--- config.mk ---
export PLATFORM = asap7
export DESIGN_NAME = dmem_arbiter
export DESIGN_NICKNAME = d
export VERILOG_FILES = /design/src/rtl/dmem_arbiter.sv
export SDC_FILE = /design/constraint.sdc
export NUM_CORES = 1
export LEC_CHECK = 0
export BUFFER_PORTS_ARGS = -buffer_cell BUFx2_ASAP7_75t_R
export CAP_MARGIN = 10
export CORE_MARGIN = 1.5
export CORE_UTILIZATION = 35
export CORNER = WC
export CTS_CLUSTER_SIZE = 25
export DETAILED_ROUTE_END_ITERATION = 10
export PLACE_DENSITY = 0.8
export SLEW_MARGIN = 20
export SYNTH_ARGS = -nofsm -noshare
export SYNTH_HDL_FRONTEND = slang
export SYNTH_SLANG_ARGS = --single-unit
--- constraint.sdc ---
# times in ps, capacitances in fF
create_clock -name clk -period 1730 [get_ports clk]
set_clock_uncertainty 20 [all_clocks]
set_input_delay 519 -clock clk [delete_from_list [all_inputs] [get_ports clk]]
set_output_delay 519 -clock clk [all_outputs]
set_load 0.5 [all_outputs]
--- src/rtl/dmem_arbiter.sv ---
// Two-port data-memory arbiter: port 0 fixed priority with a starvation guard for port 1.
// Define DMEM_ARB_RR_EN to replace the starvation guard with round-robin on contended cycles.
`ifndef RV32_ADDR_WIDTH
`define RV32_ADDR_WIDTH 32
`endif
`ifndef RV32_DATA_WIDTH
`define RV32_DATA_WIDTH 32
`endif
`ifndef DMEM_DATA_WIDTH
`define DMEM_DATA_WIDTH 32
`endif

module dmem_arbiter #(
   parameter int unsigned STARVE_LIMIT = 8,
   parameter int unsigned CNT_W        = 4
) (
   input  logic                        clk,
   input  logic                        rst_n,
   input  logic [1:0]                  i_req_valid,
   output logic [1:0]                  o_req_ready,
   input  logic [`RV32_ADDR_WIDTH-1:0] i_req_addr0,
   input  logic [`RV32_ADDR_WIDTH-1:0] i_req_addr1,
   input  logic [1:0]                  i_req_wr_en,
   input  logic [`RV32_DATA_WIDTH-1:0] i_req_wr_data0,
   input  logic [`RV32_DATA_WIDTH-1:0] i_req_wr_data1,
   output logic [1:0]                  o_rsp_valid,
   output logic [`DMEM_DATA_WIDTH-1:0] o_rsp_data,
   output logic                        o_rsp_err,
   output logic [`RV32_ADDR_WIDTH-1:0] o_mem_addr,
   output logic                        o_mem_wr_en,
   output logic [`RV32_DATA_WIDTH-1:0] o_mem_wr_data,
   input  logic [`DMEM_DATA_WIDTH-1:0] i_mem_rd_data
);

   localparam int unsigned AW = `RV32_ADDR_WIDTH;

   logic [1:0]                  gnt;
   logic                        prefer1;
   logic                        accept;
   logic                        sel1;
   logic [AW-1:0]               sel_addr;
   logic [`RV32_DATA_WIDTH-1:0] sel_wdata;
   logic                        sel_we;
   logic                        aligned;
   logic [AW-1:0]               word_idx;

   logic [AW-1:0] mem_addr_q, mem_addr_d;
   logic          rsp_pend_q, rsp_pend_d;
   logic          rsp_owner_q, rsp_owner_d;
   logic          rsp_err_q, rsp_err_d;
   logic          rsp_rd_q, rsp_rd_d;

`ifdef DMEM_ARB_RR_EN
   logic rr_ptr_q, rr_ptr_d;

   assign prefer1 = rr_ptr_q;

   always_comb begin
      rr_ptr_d = rr_ptr_q;
      if (i_req_valid == 2'b11 && accept)
         rr_ptr_d = ~rr_ptr_q;
   end

   always_ff @(posedge clk or negedge rst_n) begin
      if (!rst_n) rr_ptr_q <= 1'b0;
      else        rr_ptr_q <= rr_ptr_d;
   end
`else
   logic [CNT_W-1:0] starve_cnt_q, starve_cnt_d;

   assign prefer1 = (starve_cnt_q == CNT_W'(STARVE_LIMIT));

   always_comb begin
      starve_cnt_d = '0;
      if (i_req_valid[1] && !gnt[1]) begin
         if (starve_cnt_q != CNT_W'(STARVE_LIMIT))
            starve_cnt_d = starve_cnt_q + 1'b1;
         else
            starve_cnt_d = starve_cnt_q;
      end
   end

   always_ff @(posedge clk or negedge rst_n) begin
      if (!rst_n) starve_cnt_q <= '0;
      else        starve_cnt_q <= starve_cnt_d;
   end
`endif

   // Grants are held off while reset is asserted so no access leaks into dmem.
   always_comb begin
      gnt = '0;
      if (rst_n) begin
         case (i_req_valid)
            2'b01:   gnt = 2'b01;
            2'b10:   gnt = 2'b10;
            2'b11:   gnt = prefer1 ? 2'b10 : 2'b01;
            default: gnt = '0;
         endcase
      end
   end

   assign o_req_ready = gnt;
   assign accept      = |gnt;
   assign sel1        = gnt[1];
   assign sel_addr    = sel1 ? i_req_addr1    : i_req_addr0;
   assign sel_wdata   = sel1 ? i_req_wr_data1 : i_req_wr_data0;
   assign sel_we      = sel1 ? i_req_wr_en[1] : i_req_wr_en[0];
   assign aligned     = (sel_addr[1:0] == 2'b00);
   assign word_idx    = {2'b00, sel_addr[AW-1:2]};

   assign o_mem_addr    = accept ? word_idx : mem_addr_q;
   assign o_mem_wr_en   = accept & sel_we & aligned;
   assign o_mem_wr_data = sel_wdata;

   always_comb begin
      mem_addr_d  = mem_addr_q;
      rsp_pend_d  = accept;
      rsp_owner_d = rsp_owner_q;
      rsp_err_d   = 1'b0;
      rsp_rd_d    = 1'b0;
      if (accept) begin
         mem_addr_d  = word_idx;
         rsp_owner_d = sel1;
         rsp_err_d   = ~aligned;
         rsp_rd_d    = ~sel_we & aligned;
      end
   end

   always_ff @(posedge clk or negedge rst_n) begin
      if (!rst_n) begin
         mem_addr_q  <= '0;
         rsp_pend_q  <= 1'b0;
         rsp_owner_q <= 1'b0;
         rsp_err_q   <= 1'b0;
         rsp_rd_q    <= 1'b0;
      end else begin
         mem_addr_q  <= mem_addr_d;
         rsp_pend_q  <= rsp_pend_d;
         rsp_owner_q <= rsp_owner_d;
         rsp_err_q   <= rsp_err_d;
         rsp_rd_q    <= rsp_rd_d;
      end
   end

   assign o_rsp_valid = rsp_pend_q ? (rsp_owner_q ? 2'b10 : 2'b01) : 2'b00;
   assign o_rsp_err   = rsp_pend_q & rsp_err_q;
   assign o_rsp_data  = (rsp_pend_q && rsp_rd_q) ? i_mem_rd_data : '0;

endmodule

--- asap7_excerpts/config.mk ---
# From asap7/config.mk (excerpt)
# The design's config.mk overrides what is set with ?=.
export DONT_USE_CELLS          = *x1p*_ASAP7* *xp*_ASAP7*
export DONT_USE_CELLS          += SDF* ICG*
export IO_PLACER_H             ?= M4
export IO_PLACER_V             ?= M5
export MIN_ROUTING_LAYER       ?= M2
export MIN_CLK_ROUTING_LAYER   ?= M4
export MAX_ROUTING_LAYER       ?= M7
--- asap7_excerpts/tech.lef ---
# From asap7/lef/asap7_tech_1x_201209.lef (excerpt)
LAYER M1
  TYPE ROUTING ;
  DIRECTION VERTICAL ;
  PITCH 0.036 ;
  WIDTH 0.018 ;
END M1
LAYER M2
  TYPE ROUTING ;
  DIRECTION HORIZONTAL ;
  WIDTH 0.018 ;
  PITCH 0.045 0.036 ;
END M2
LAYER M3
  TYPE ROUTING ;
  DIRECTION VERTICAL ;
  PITCH 0.036 ;
  WIDTH 0.018 ;
END M3
LAYER M4
  TYPE ROUTING ;
  DIRECTION HORIZONTAL ;
  PITCH 0.048 ;
  WIDTH 0.024 ;
END M4
LAYER M5
  TYPE ROUTING ;
  DIRECTION VERTICAL ;
  PITCH 0.048 ;
  WIDTH 0.024 ;
END M5
LAYER M6
  TYPE ROUTING ;
  DIRECTION HORIZONTAL ;
  PITCH 0.064 ;
  WIDTH 0.032 ;
END M6
LAYER M7
  TYPE ROUTING ;
  DIRECTION VERTICAL ;
  PITCH 0.064 ;
  WIDTH 0.032 ;
  TYPE ROUTING ;
  DIRECTION VERTICAL ;
END M7
# From asap7/lef/asap7sc7p5t_28_R_1x_220121a.lef (excerpt)
SITE asap7sc7p5t
  CLASS CORE ;
  SIZE 0.054 BY 0.270 ;
END asap7sc7p5t
--- asap7_excerpts/setRC.tcl ---
# From asap7/setRC.tcl (excerpt)
# Resistance in kohm and capacitance in fF, per um of wire. Final timing uses extracted values instead.
set_layer_rc -layer M2 -resistance 4.62311E-02 -capacitance 1.84542E-01
set_layer_rc -layer M3 -resistance 3.63251E-02 -capacitance 1.53955E-01
set_layer_rc -layer M4 -resistance 2.03083E-02 -capacitance 1.89434E-01
set_layer_rc -layer M5 -resistance 1.93005E-02 -capacitance 1.71593E-01
set_layer_rc -layer M6 -resistance 1.18619E-02 -capacitance 1.76146E-01
set_layer_rc -layer M7 -resistance 1.25311E-02 -capacitance 1.47030E-01
set_wire_rc -signal -resistance 3.23151E-02 -capacitance 1.73323E-01
set_wire_rc -clock -resistance 5.13971E-02 -capacitance 1.44549E-01
--- asap7_excerpts/cells.lib ---
/* Parts of the Liberty data used for synthesis and timing (excerpt, values as in the source).
   Cells: for some kinds of gate, the type with the most instances after synthesis of the first run.
   It also covers part of the worst setup path after layout of the first run. Some of that path's
   arcs have their delay table, in full. Units and nominal conditions, the same in each file, are
   given once. Everything else is left out. */
/* asap7/lib/NLDM/asap7sc7p5t_AO_RVT_SS_nldm_211120.lib.gz */
library (asap7sc7p5t_AO_RVT_SS_nldm_211120) {
  delay_model : table_lookup;
  capacitive_load_unit (1,ff);
  leakage_power_unit : "1pW";
  time_unit : "1ps";
  voltage_unit : "1V";
  input_threshold_pct_fall : 50;
  input_threshold_pct_rise : 50;
  nom_temperature : 100;
  nom_voltage : 0.63;
  output_threshold_pct_fall : 50;
  output_threshold_pct_rise : 50;
  slew_lower_threshold_pct_fall : 10;
  slew_lower_threshold_pct_rise : 10;
  slew_upper_threshold_pct_fall : 90;
  slew_upper_threshold_pct_rise : 90;
  operating_conditions (PVT_0P63V_100C) {
    process : 1;
    temperature : 100;
    voltage : 0.63;
  }
  cell (AO21x1_ASAP7_75t_R) {
    area : 0.08748;
    leakage_power () {
      value : 1595.57;
    }
    pin (Y) {
      direction : output;
      function : "(A1 * A2) + (B)";
    }
    pin (A1) {
      direction : input;
      capacitance : 0.514506;
      rise_capacitance : 0.514506;
      fall_capacitance : 0.50706;
    }
    pin (A2) {
      direction : input;
      capacitance : 0.528252;
      rise_capacitance : 0.528014;
      fall_capacitance : 0.528252;
    }
    pin (B) {
      direction : input;
      capacitance : 0.529141;
      rise_capacitance : 0.525341;
      fall_capacitance : 0.529141;
    }
  }
}
/* asap7/lib/NLDM/asap7sc7p5t_INVBUF_RVT_SS_nldm_220122.lib.gz */
library (asap7sc7p5t_INVBUF_RVT_SS_nldm_211120) {
  cell (INVx1_ASAP7_75t_R) {
    area : 0.04374;
    leakage_power () {
      value : 707.158;
    }
    pin (Y) {
      direction : output;
      function : "!A";
    }
    pin (A) {
      direction : input;
      capacitance : 0.578766;
      rise_capacitance : 0.578766;
      fall_capacitance : 0.578112;
    }
  }
}
/* asap7/lib/NLDM/asap7sc7p5t_OA_RVT_SS_nldm_211120.lib.gz */
library (asap7sc7p5t_OA_RVT_SS_nldm_211120) {
  cell (OA211x2_ASAP7_75t_R) {
    area : 0.11664;
    leakage_power () {
      value : 2244.72;
    }
    pin (Y) {
      direction : output;
      function : "(A1 * B * C) + (A2 * B * C)";
    }
    pin (A1) {
      direction : input;
      capacitance : 0.452518;
      rise_capacitance : 0.450054;
      fall_capacitance : 0.452518;
    }
    pin (A2) {
      direction : input;
      capacitance : 0.481403;
      rise_capacitance : 0.481403;
      fall_capacitance : 0.480953;
    }
    pin (B) {
      direction : input;
      capacitance : 0.364942;
      rise_capacitance : 0.364942;
      fall_capacitance : 0.359935;
    }
    pin (C) {
      direction : input;
      capacitance : 0.375156;
      rise_capacitance : 0.375156;
      fall_capacitance : 0.368269;
    }
  }
}
/* asap7/lib/NLDM/asap7sc7p5t_SEQ_RVT_SS_nldm_220123.lib */
library (asap7sc7p5t_SEQ_RVT_SS_nldm_220123) {
  cell (DFFASRHQNx1_ASAP7_75t_R) {
    area : 0.37908;
    leakage_power () {
      value : 4004.39;
    }
    pin (QN) {
      direction : output;
      function : "IQN";
    }
    pin (CLK) {
      direction : input;
      capacitance : 0.433982;
      rise_capacitance : 0.433982;
      fall_capacitance : 0.433396;
    }
    pin (D) {
      direction : input;
      capacitance : 0.527811;
      rise_capacitance : 0.527811;
      fall_capacitance : 0.521693;
    }
    pin (RESETN) {
      direction : input;
      capacitance : 0.704025;
      rise_capacitance : 0.704025;
      fall_capacitance : 0.701066;
    }
    pin (SETN) {
      direction : input;
      capacitance : 1.02641;
      rise_capacitance : 1.02641;
      fall_capacitance : 1.0259;
    }
    ff (IQN,IQNN) {
      clear : "!SETN";
      clocked_on : "CLK";
      next_state : "!D";
      preset : "!RESETN";
    }
  }
}
/* asap7/lib/NLDM/asap7sc7p5t_SIMPLE_RVT_SS_nldm_211120.lib.gz */
library (asap7sc7p5t_SIMPLE_RVT_SS_nldm_211120) {
  lu_table_template (delay_template_7x7_x1) {
    variable_1 : input_net_transition;
    variable_2 : total_output_net_capacitance;
  }
  cell (AND2x2_ASAP7_75t_R) {
    area : 0.08748;
    leakage_power () {
      value : 2258.46;
    }
    pin (Y) {
      direction : output;
      function : "(A * B)";
      timing () {
        related_pin : "B";
        timing_sense : positive_unate;
        timing_type : combinational;
        cell_fall (delay_template_7x7_x1) {
          index_1 ("5, 10, 20, 40, 80, 160, 320");
          index_2 ("1.44, 2.88, 5.76, 11.52, 23.04, 46.08, 92.16");
          values ( \
            "28.4799, 33.1928, 41.1152, 55.6228, 83.7529, 139.663, 251.243", \
            "30.1334, 34.8366, 42.7967, 57.3146, 85.4659, 141.352, 252.937", \
            "33.7086, 38.4094, 46.3877, 60.9097, 89.1309, 145.002, 256.54", \
            "40.9098, 45.5245, 53.4123, 67.8477, 96.0312, 151.862, 263.44", \
            "52.0512, 57.0897, 65.2995, 79.9126, 107.983, 163.351, 274.894", \
            "67.3305, 72.7524, 81.4372, 96.4364, 124.595, 180.207, 290.629", \
            "87.5312, 93.6967, 103.125, 118.586, 147.11, 203.057, 314.595" \
          );
        }
      }
    }
    pin (A) {
      direction : input;
      capacitance : 0.447496;
      rise_capacitance : 0.447496;
      fall_capacitance : 0.437154;
    }
    pin (B) {
      direction : input;
      capacitance : 0.490388;
      rise_capacitance : 0.489888;
      fall_capacitance : 0.490388;
    }
  }
  cell (NAND2x2_ASAP7_75t_R) {
    area : 0.1458;
    pin (Y) {
      direction : output;
      function : "(!A) + (!B)";
      timing () {
        related_pin : "B";
        timing_sense : negative_unate;
        timing_type : combinational;
        cell_rise (delay_template_7x7_x1) {
          index_1 ("5, 10, 20, 40, 80, 160, 320");
          index_2 ("1.44, 2.88, 5.76, 11.52, 23.04, 46.08, 92.16");
          values ( \
            "12.5531, 17.464, 26.9056, 45.491, 82.4488, 156.264, 303.832", \
            "14.2328, 19.1879, 28.5666, 47.2106, 84.1938, 158.037, 305.62", \
            "17.7064, 22.496, 32.0957, 50.7864, 87.796, 161.614, 309.143", \
            "23.2688, 29.5775, 39.4848, 58.0699, 95.0399, 168.9, 316.62", \
            "31.0298, 39.5017, 52.8463, 73.075, 109.878, 183.916, 331.318", \
            "41.5587, 53.3511, 71.7059, 99.4374, 140.659, 214.052, 361.348", \
            "56.8336, 72.1431, 97.1598, 135.037, 192.07, 276.073, 422.826" \
          );
        }
      }
    }
    pin (A) {
      direction : input;
      capacitance : 1.79122;
      rise_capacitance : 1.79122;
      fall_capacitance : 1.73033;
    }
    pin (B) {
      direction : input;
      capacitance : 1.91095;
      rise_capacitance : 1.91095;
      fall_capacitance : 1.90864;
    }
  }
}
## The excerpt's cells in the synthesized netlist of the first run

Cells by type:

| cell type | count | area of all instances (um2) |
|---|---|---|
| DFFASRHQNx1 | 40 | 15.163 |
| AND2x2 | 36 | 3.149 |
| INVx1 | 36 | 1.575 |
| OA211x2 | 32 | 3.732 |
| AO21x1 | 32 | 2.799 |
| NAND2x2 | 1 | 0.146 |
| types not in the excerpt (22) | 128 | 13.355 |
| all cells | 305 | 39.920 |

## Slew, load and delay along the final worst setup path of the first run

With extracted wires. A load is pins plus wire; the timer also models wire resistance, so a delay can differ from the table's value at that load.

| launch | value |
|---|---|
| path type | input port to output port |
| input arrival | 519.0 ps |

Arc by arc:

| cell type | pins | edge in and out | input wire delay (ps) | slew at the input (ps) | load capacitance (fF) | cell delay (ps) |
|---|---|---|---|---|---|---|
| BUFx2 | A->Y | fall->fall | 0.2 | 0.5 | 12.88 | 53.5 |
| AND2x2 | B->Y | fall->fall | 5.4 | 78.8 | 21.99 | 101.5 |
| NAND2x2 | B->Y | fall->rise | 0.9 | 127.4 | 2.22 | 42.9 |
| BUFx2 | A->Y | rise->rise | 0.1 | 53.1 | 24.55 | 108.3 |
| AO21x1 | A2->Y | rise->rise | 15.3 | 199.8 | 0.90 | 58.1 |
| BUFx2 | A->Y | rise->rise | 0.1 | 24.4 | 0.72 | 28.7 |

| end of the path | value |
|---|---|
| arrival time | 934.2 ps |
| required time | 1191.0 ps |
| setup slack | 256.8 ps |

==> impl_metrics.csv, run 1 <==
group,metric,value,unit
worst_setup_path,crit_path_max_incr_delay,108,ps
worst_setup_path,r2r_cells,5,
sta,setup_viol,0,
placed_design,gp_congestion,0.544,
synthesis,ys_seq_elements,40,
run_status,status,"complete, no violations",
die,dieHeight,13.7,um
worst_setup_path,slowest_stage,"BUFx2",
sta,finalHoldViolations,0,
worst_setup_path,crit_family,"buffers and inverters",
routing,m4_length,213,um
die,core,112,sq um
clock_tree,h-tree-depth,2,
cells_and_area,drive_above_1_share,60.5,%
sta,rsz0062_at_grt,"no",
routing,wl_m2,442,um
sta,post-route-period-util,85.2,%
clock_tree,cts_root_buffer,"BUFx4",
worst_setup_path,criticalPathCategory,"input port to output pin",
sta,hold_ws,65.2,ps
placed_design,place_ws,264,ps
die,rows,39,
global_routing,grt_pass1_wl,2200,um
clock_tree,cts_sinks,40,
clock_tree,cts_post_setup_buffers_inserted,0,
routing,drc,0,
routing,viasPerCell,6.49,
clock_tree,cts_tree,"done",
sta,fmax,0.679,GHz
clock_tree,clk_pin_slew,35,ps
cells_and_area,syn_to_final_growth,56.2,%
cells_and_area,final_common_cell,"BUFx2",
die,initial_utilization,35.6,%
worst_setup_path,critPathBufInv,3,
routing,wl_m3,676,um
power_and_ir_drop,vdd_drop_max,0.000426,V
synthesis,syn_inst,305,
worst_setup_path,worstSetupStartpointType,"input port",
clock_tree,cts_resized,0,
placed_design,io_buffers,267,
routing,vias,4365,
sta,tightest_slew,214,ps
sta,slew_viol_final,0,
routing,drtIter0Drc,144,
worst_setup_path,cp.depth,6,
power_and_ir_drop,p_per_area,889,nW/um^2
die,dieArea,187,sq um
cells_and_area,post-route-util,55.7,%
worst_setup_path,worstPathArrival,934,ps
die,ios,268,
clock_tree,cts_hold_buffers,0,
cells_and_area,final_cell_mix,"272 x BUFx2, 40 x DFFASRHQNx1, 40 x TIEHIx1",
cells_and_area,antenna_cells,0,
worst_setup_path,worstPathRequired,1191,ps
cells_and_area,num-fill-cells,602,
worst_setup_path,critPathCaptureType,"output pin",
synthesis,syn_area_per_cell,0.131,sq um
clock_tree,clk_path_buf_depth,2,
global_routing,track_usage,9.17,%
synthesis,yosysSeqAreaShare,38.0,%
routing,routed_wl,1520,um
synthesis,yosys.area.top_type,"DFFASRHQNx1",
worst_setup_path,crit_chain,"BUFx2, AND2x2, NAND2x2, BUFx2, AO21x1, BUFx2",
routing,wl_per_cell,2.26,um
sta,worst_slack,257,ps
synthesis,netlist.area_leader.share,38.0,%
clock_tree,numCtsBuffers,5,
cells_and_area,nets,760,
worst_setup_path,cp_max_fo,36,
placed_design,hpwl,1270,um
clock_tree,clk_latency,79,ps
global_routing,first_global_vias,4274,
synthesis,ys_top_cells_by_area,"DFFASRHQNx1 38%, AO221x1 11%, OA211x2 9.3%",
sta,slew_headroom,33.0,%
synthesis,synth_cell_types,28,
global_routing,overflow,0,
synthesis,syn_area,39.9,sq um
global_routing,grt_max_degree,37,
sta,fin_setup_tns,0,ps
worst_setup_path,cp_common_cell,"BUFx2",
die,die_x,13.7,um
synthesis,ys.warnings.count,1,
routing,dr.pass1.iters,4,
flow_run,drv_cap,0,
sta,finalCriticalPeriod,1473,ps
power_and_ir_drop,leakage,708,nW
hold_path,whs_path_depth,1,
hold_path,hold_path.class,"flop to flop",
routing,drtAntennaViolNets,0,
[where the power goes]
part | leakage, nW | internal [mW] | switching, mW
clock | 14.5 | 0.00660 | 0.00676
combinational | 602 | 0.0118 | 0.00879
sequential | 91.8 | 0.0198 | 0.000982
total | 708 | 0.0382 | 0.0165
[state kept, by name, summed over array words and instances (netlist names)]
signal        cells
starve_cnt_q      4
rsp_err_q         1
rsp_pend_q        1
rsp_rd_q          1
rsp_owner_q       1
mem_addr_q       32
[final timing paths]
check,from,endpoint,slack (ps)
min,mem_addr_q[31],mem_addr_q[31],65
min in group asynchronous,rst_n,mem_addr_q[30],421
max reg2reg,starve_cnt_q[1],starve_cnt_q[2],1190
max,rst_n,o_mem_wr_data[21],257
max in group asynchronous,rst_n,rsp_owner_q,1095
min reg2reg,mem_addr_q[31],mem_addr_q[31],65
[area by class of cell]
type | count | area (sq um) | area share, %
clock buffer | 7 | 0.787 | 1.26
multi-input combinational | 195 | 20.5 | 32.9
tap | 78 | 2.27 | 3.65
sequential | 40 | 15.2 | 24.3
timing repair buffer | 274 | 20.1 | 32.2
clock inverter | 1 | 0.0729 | 0.117
tie | 40 | 1.75 | 2.81
inverter | 38 | 1.71 | 2.74
[per-stage QoR]
step                      total power [mW]  std cells  instance area, sq um
after global routing                0.0574        673                  62.3
after detailed placement            0.0425        665                  61.5
final                               0.0554        673                  62.3
after floorplan                     0.0317        344                  41.6
after global placement              0.0422        662                  61.2
after CTS                           0.0557        673                  62.3
[cells by family (layout without fill, tap and decap cells)]
group / after synthesis / after routing / share of synthesized area (%)
AO/OA/AOI/OAI: 104 / 104 / 30.8
buffers and inverters: 69 / 320 / 10.5
AND/OR/NAND/NOR: 89 / 89 / 19.8
XOR/XNOR: 2 / 2 / 0.804
flip-flops: 40 / 40 / 38.0
other: 1 / 40 / 0.110
[cell usage after synthesis, drive strengths merged]
cell type  number
XOR2            1
OA21            3
BUF            31
AO21           32
AND3           36
XNOR2           1
NAND2           5
AO221          30
DFFASRHQN      40
AO31            1
AOI211          1
OA31            1
INV            38
OR4             1
AO32            1
NOR2            7
TIEHI           1
OA211          32
OAI21           3
AND4            2
OR3             2
AND2           36
[layer usage]
layer / vias to the layer above / track usage (%) / share of wire, %
M7: - / 0 / 0
M6: 0 / 0 / 0
M5: 2 / 5.34 / 12
M4: 176 / 3.86 / 14
M3: 431 / 18.1 / 44
M2: 2129 / 17.9 / 29
M1: 1627 / - / -
Note: power is estimated with default switching activity, not from simulation.
==> run 2, diff against run 1 <==
GPL_TIMING_DRIVEN = 0   (was not set)
==> impl_metrics.csv, run 2 (synthesis gave the netlist of run 1 again) <==
group,metric,value,unit
run_status,status,"complete, no violations",
hold_path,hp-start,"mem_addr_q[30]",
global_routing,grt_max_degree,18,
power_and_ir_drop,internal_power,36.8,uW
cells_and_area,post-route-util,57.5,%
sta,tightest_slew,95.0,ps
cells_and_area,final_cell_mix,"291 x BUFx2, 40 x DFFASRHQNx1, 40 x TIEHIx1",
worst_setup_path,cp_max_fo,16,
routing,drtIter0Drc,137,
placed_design,dp.cells,690,
worst_setup_path,crit_path_start,"rst_n",
sta,rsz0062_at_grt,"no",
sta,finalHoldViolations,0,
placed_design,hpwl,1320,um
cells_and_area,regMostFlops,"mem_addr_q",
clock_tree,clk_path_buf_depth,2,
cells_and_area,antenna_cells,0,
placed_design,place_ws,262,ps
cells_and_area,final_common_cell,"BUFx2",
power_and_ir_drop,power_switching,16.8,uW
worst_setup_path,worstPathRequired,1191,ps
routing,vias,4484,
power_and_ir_drop,p_per_area,844,nW/um^2
cells_and_area,fin_area,64.4,sq um
power_and_ir_drop,vdd_drop_max,0.000475,V
clock_tree,clk_latency,79,ps
die,dieHeight,13.7,um
clock_tree,h-tree-depth,2,
worst_setup_path,critPathCaptureType,"output pin",
cells_and_area,top_regs,"mem_addr_q: 32 flops, starve_cnt_q: 4 flops",
cells_and_area,instances_no_fill,697,
sta,fmax,0.680,GHz
flow_run,drv_cap,0,
routing,viasPerCell,6.43,
die,rows,39,
sta,post-route-period-util,85.0,%
die,core,112,sq um
clock_tree,clk_pin_slew,35,ps
sta,fin_setup_tns,0,ps
die,die_x,13.7,um
cells_and_area,nets,785,
hold_path,whs_path_depth,1,
sta,setup_viol,0,
power_and_ir_drop,combPwrFrac,40.7,%
clock_tree,cts_tree,"done",
routing,drc,0,
placed_design,place_area,63.7,sq um
hold_path,hold_path.class,"flop to flop",
die,dieArea,187,sq um
clock_tree,cts_hold_buffers,0,
worst_setup_path,worstSetupStartpointType,"input port",
clock_tree,cts_post_setup_buffers_inserted,0,
global_routing,grt_pass1_wl,2190,um
sta,slew_headroom,70.3,%
routing,drtAntennaViolNets,0,
worst_setup_path,r2r_cells,6,
clock_tree,numCtsBuffers,5,
power_and_ir_drop,switching_share,30.9,%
die,ios,268,
routing,routed_wl,1530,um
cells_and_area,syn_to_final_growth,61.2,%
global_routing,track_usage,9.20,%
worst_setup_path,r2r-start,"starve_cnt_q[3]",
clock_tree,cts_root_buffer,"BUFx4",
power_and_ir_drop,seq_power_share,38.4,%
die,initial_utilization,35.6,%
sta,slew_viol_final,0,
routing,wl_per_cell,2.20,um
power_and_ir_drop,pwr-share-clk,20.9,%
sta,finalCriticalPeriod,1470,ps
clock_tree,cts_sinks,40,
global_routing,first_global_vias,4422,
power_and_ir_drop,leakage,743,nW
cells_and_area,largest_reg_flops,32,
routing,dr.pass1.iters,4,
cells_and_area,drive_above_1_share,62.0,%
placed_design,io_buffers,266,
sta,worst_slack,260,ps
clock_tree,cts_resized,0,
worst_setup_path,worstPathArrival,931,ps
worst_setup_path,criticalPathCategory,"input port to output pin",
placed_design,gp_congestion,0.542,
global_routing,overflow,0,
-- run 2: cell types whose count changed in the layout (fill, tap and decap cells not counted), sizes merged --
cell | previous run | this run
BUF | 281 | 304
INV | 39 | 40
-- run 2: metrics by stage --
step,hold WS (ps),total power [mW]
after floorplan,59.6,0.0317
after global routing,66.0,0.0564
after global placement,61.1,0.0430
after CTS,63.2,0.0547
after detailed placement,63.3,0.0435
final,63.0,0.0543
-- run 2: final timing paths --
path | slack (ps) | to
min reg2reg | 63 | mem_addr_q[30]
min in group asynchronous | 416 | mem_addr_q[20]
max | 260 | o_mem_addr[4]
min | 63 | mem_addr_q[30]
max reg2reg | 1297 | mem_addr_q[9]
max in group asynchronous | 1185 | mem_addr_q[2]
-- run 2: layout make-up --
type,count,area [sq um]
Tap cell,78,2.27
Clock inverter,2,0.146
Tie cell,40,1.75
Timing Repair Buffer,268,19.8
Buffer,31,2.49
Multi-Input combinational cell,195,20.5
Clock buffer,5,0.510
Fill cell,629,47.7
Sequential cell,40,15.2
Inverter,38,1.71
-- run 2: layer usage --
| metal | GRT usage [%] | vias to the layer above | part of all wire, % | routed length, um |
|---|---|---|---|---|
| M1 | - | 1676 | - | - |
| M2 | 18.5 | 2171 | 31 | 472 |
| M3 | 16.7 | 445 | 41 | 622 |
| M4 | 3.23 | 188 | 13 | 199 |
| M5 | 7.32 | 2 | 16 | 239 |
| M6 | 0 | 2 | 0 | 0 |
| M7 | 0 | - | 0 | 0 |
-- run 2: power groups by stage --
| stage | Clock, mW | Sequential [mW] | Combinational (mW) |
|---|---|---|---|
| after floorplan | 0 | 0.0212 | 0.0105 |
| after global placement | 0 | 0.0213 | 0.0217 |
| after detailed placement | 0 | 0.0213 | 0.0222 |
| after CTS | 0.0116 | 0.0208 | 0.0223 |
| after global routing | 0.0122 | 0.0209 | 0.0233 |
| final | 0.0113 | 0.0208 | 0.0221 |
-- run 2: critical path: stages --
cell and delay [ps]:
BUFx2 49, BUFx10 57, BUFx3 42, OAI21x1 26, INVx2 35, BUFx2 50, OA211x2 59, AO221x1 54
BUFx2 34
==> run 3, diff against run 2 <==
ABC_AREA = 1   (was not set)
clock period = 1260 ps   (was 1730 ps; I/O delays follow)
==> impl_metrics.csv, run 3 <==
group,metric,value,unit
run_status,status,"complete, no violations",
synthesis,ys.warnings.count,1,
sta,tightest_slew,210,ps
worst_setup_path,worstPathRequired,862,ps
worst_setup_path,critPathBufInv,4,
placed_design,gp_congestion,0.559,
worst_setup_path,crit_family,"buffers and inverters",
cells_and_area,antenna_cells,0,
cells_and_area,num-fill-cells,656,
sta,fin_setup_tns,0,ps
synthesis,ys_top_cells_by_area,"DFFASRHQNx1 34%, AOI21x1 16%, OAI21x1 8.7%",
cells_and_area,regMostFlops,"mem_addr_q",
worst_setup_path,worstSetupStartpointType,"input port",
cells_and_area,nets,821,
clock_tree,clk_path_buf_depth,2,
power_and_ir_drop,p_per_area,1200,nW/um^2
routing,dr.pass1.iters,3,
synthesis,syn_inst,342,
cells_and_area,final_common_cell,"BUFx2",
synthesis,syn_area_per_cell,0.130,sq um
power_and_ir_drop,leakage,746,nW
routing,drtAntennaViolNets,0,
worst_setup_path,crit_chain,"BUFx3, NAND2x1, BUFx2, BUFx2, OAI21x1, AOI21x1, BUFx2",
placed_design,place_area,67.9,sq um
die,ios,268,
clock_tree,cts_root_buffer,"BUFx4",
synthesis,netlist.area_leader.share,34.2,%
global_routing,track_usage,9.16,%
routing,drc,0,
clock_tree,clk_pin_slew,34,ps
die,core,124,sq um
sta,fmax,0.862,GHz
die,rows,41,
sta,finalHoldViolations,0,
synthesis,ys.flop_type,"DFFASRHQNx1",
clock_tree,numCtsBuffers,5,
sta,slew_headroom,34.5,%
worst_setup_path,r2r_end,"mem_addr_q[8]",
die,die_x,14.3,um
sta,setup_viol,0,
cells_and_area,largest_reg_flops,32,
cells_and_area,syn_to_final_growth,55.0,%
sta,post-route-period-util,92.1,%
sta,worst_slack,100,ps
synthesis,synthTopCellsByCount,"62 x AOI21x1, 40 x DFFASRHQNx1, 37 x AND3x1",
clock_tree,cts_post_setup_buffers_inserted,0,
global_routing,overflow,0,
clock_tree,clk_latency,80,ps
synthesis,yosysMostFrequentCell,"AOI21x1",
clock_tree,cts_resized,0,
synthesis,syn_area,44.4,sq um
cells_and_area,fin_area,68.7,sq um
worst_setup_path,cp_common_cell,"BUFx2",
routing,drtIter0Drc,137,
cells_and_area,drive_above_1_share,57.1,%
worst_setup_path,cp_max_fo,44,
clock_tree,cts_hold_buffers,0,
sta,slew_viol_final,0,
placed_design,hpwl,1370,um
cells_and_area,top_regs,"mem_addr_q: 32 flops, starve_cnt_q: 4 flops",
worst_setup_path,critPathCaptureType,"output pin",
worst_setup_path,worstPathArrival,762,ps
worst_setup_path,crit_path_max_incr_delay,92,ps
placed_design,place_ws,103,ps
synthesis,yosysSeqAreaShare,34.2,%
worst_setup_path,criticalPathCategory,"input port to output pin",
synthesis,ys_seq_elements,40,
hold_path,hold_path.class,"flop to flop",
worst_setup_path,r2r-start,"starve_cnt_q[2]",
placed_design,io_buffers,267,
clock_tree,cts_sinks,40,
die,dieArea,203,sq um
synthesis,synth_cell_types,21,
global_routing,grt_max_degree,45,
clock_tree,cts_tree,"done",
sta,rsz0062_at_grt,"no",
routing,routed_wl,1580,um
hold_path,hp-start,"mem_addr_q[31]",
sta,finalCriticalPeriod,1160,ps
die,initial_utilization,35.7,%
global_routing,first_global_vias,4521,
worst_setup_path,rrSetupSlack,797,ps
worst_setup_path,slowest_stage,"BUFx3",
routing,viasPerCell,6.15,
worst_setup_path,r2r_cells,8,
power_and_ir_drop,vdd_drop_max,0.000515,V
hold_path,min_to,"mem_addr_q[31]",
routing,wl_per_cell,2.14,um
routing,vias,4532,
hold_path,whs_path_depth,1,
flow_run,drv_cap,0,
global_routing,grt_pass1_wl,2440,um
cells_and_area,instances_no_fill,737,
clock_tree,h-tree-depth,2,
placed_design,dp.cells,730,
die,dieHeight,14.3,um
synthesis,ys_async_sr_fraction,100,%
cells_and_area,final_cell_mix,"292 x BUFx2, 62 x AOI21x1, 40 x DFFASRHQNx1, 40 x TIEHIx1, 37 x AND3x1",
power_and_ir_drop,power.total,82.5,uW
synthesis,yosys.area.top_type,"DFFASRHQNx1",
run 3: changes by cell type after synthesis, moves of 4 or more:
| cell | previous run | this run |
|---|---|---|
| AO221x1 | 30 | 0 |
| OA211x2 | 32 | 0 |
| OA21x2 | 3 | 32 |
| INVx1 | 36 | 11 |
| OAI21x1 | 3 | 33 |
| AOI21x1 | 0 | 62 |
| NOR2x1 | 7 | 13 |
| AND2x2 | 36 | 32 |
run 3: worst max-delay path by stage:
stage          depth (start not counted)           endpoint            from
2_1_floorplan                          7     o_mem_addr[12]  i_req_valid[0]
3_3_place_gp                           7  o_mem_wr_data[30]           rst_n
3_5_place_dp                           7  o_mem_wr_data[30]           rst_n
4_1_cts                                7  o_mem_wr_data[30]           rst_n
5_1_grt                                7     o_mem_addr[13]           rst_n
6_report                               7     o_mem_addr[10]           rst_n
run 3: through the flow:
stage | hold WS (ps) | util, %
floorplan | 60.7 | -
global placement | 63.0 | 54.6
detailed placement | 63.3 | 54.6
CTS | 64.1 | 55.3
global route | 66.8 | 55.3
finish | 63.0 | 55.3
run 3: final cells by class:
class                   count  area (sq um)  share of cell area (%)
flip-flops and latches     40          15.2                    22.1
repair buffers            267          19.5                    28.3
tie cells                  40          1.75                    2.55
clock buffers               6         0.714                    1.04
multi-input cells         257          26.0                    37.8
inverters                  11         0.481                   0.700
clock inverters             1        0.0875                   0.127
well taps                  82          2.39                    3.48
plain buffers              33          2.71                    3.95
run 3: cell families after synthesis:
kind of cell / count (synthesis) / share of synthesized area, %
xor+xnor: 1 / 0.362
other cells: 1 / 0.0986
compound gates: 161 / 39.1
buf+inv: 44 / 7.20
simple gates: 95 / 19.1
flops: 40 / 34.2
run 3: worst register-to-register path, stage by stage, from the launching register on:
cell and delay, ps:
DFFASRHQNx1 118, INVx1 28, NOR2x1 20, AOI21x1 66
NOR2x1 57, BUFx6f 50, BUFx4f 51, AOI21x1 27
AOI21x1 21
run 3: where the power goes:
group          total [mW]  switching (mW)  internal (mW)  leakage, nW
registers          0.0292         0.00102         0.0281         99.3
logic              0.0351          0.0160         0.0185          632
clock network      0.0181         0.00959        0.00854         13.9
total              0.0825          0.0266         0.0551          746
run 3: layer usage:
| metal | GRT usage, % | up-vias | wire [um] |
|---|---|---|---|
| M1 | - | 1770 | - |
| M2 | 19.2 | 2251 | 549 |
| M3 | 15.7 | 406 | 640 |
| M4 | 6.73 | 105 | 274 |
| M5 | 3.97 | 0 | 109 |
| M6 | 0 | 0 | 0 |
| M7 | 0 | - | 0 |
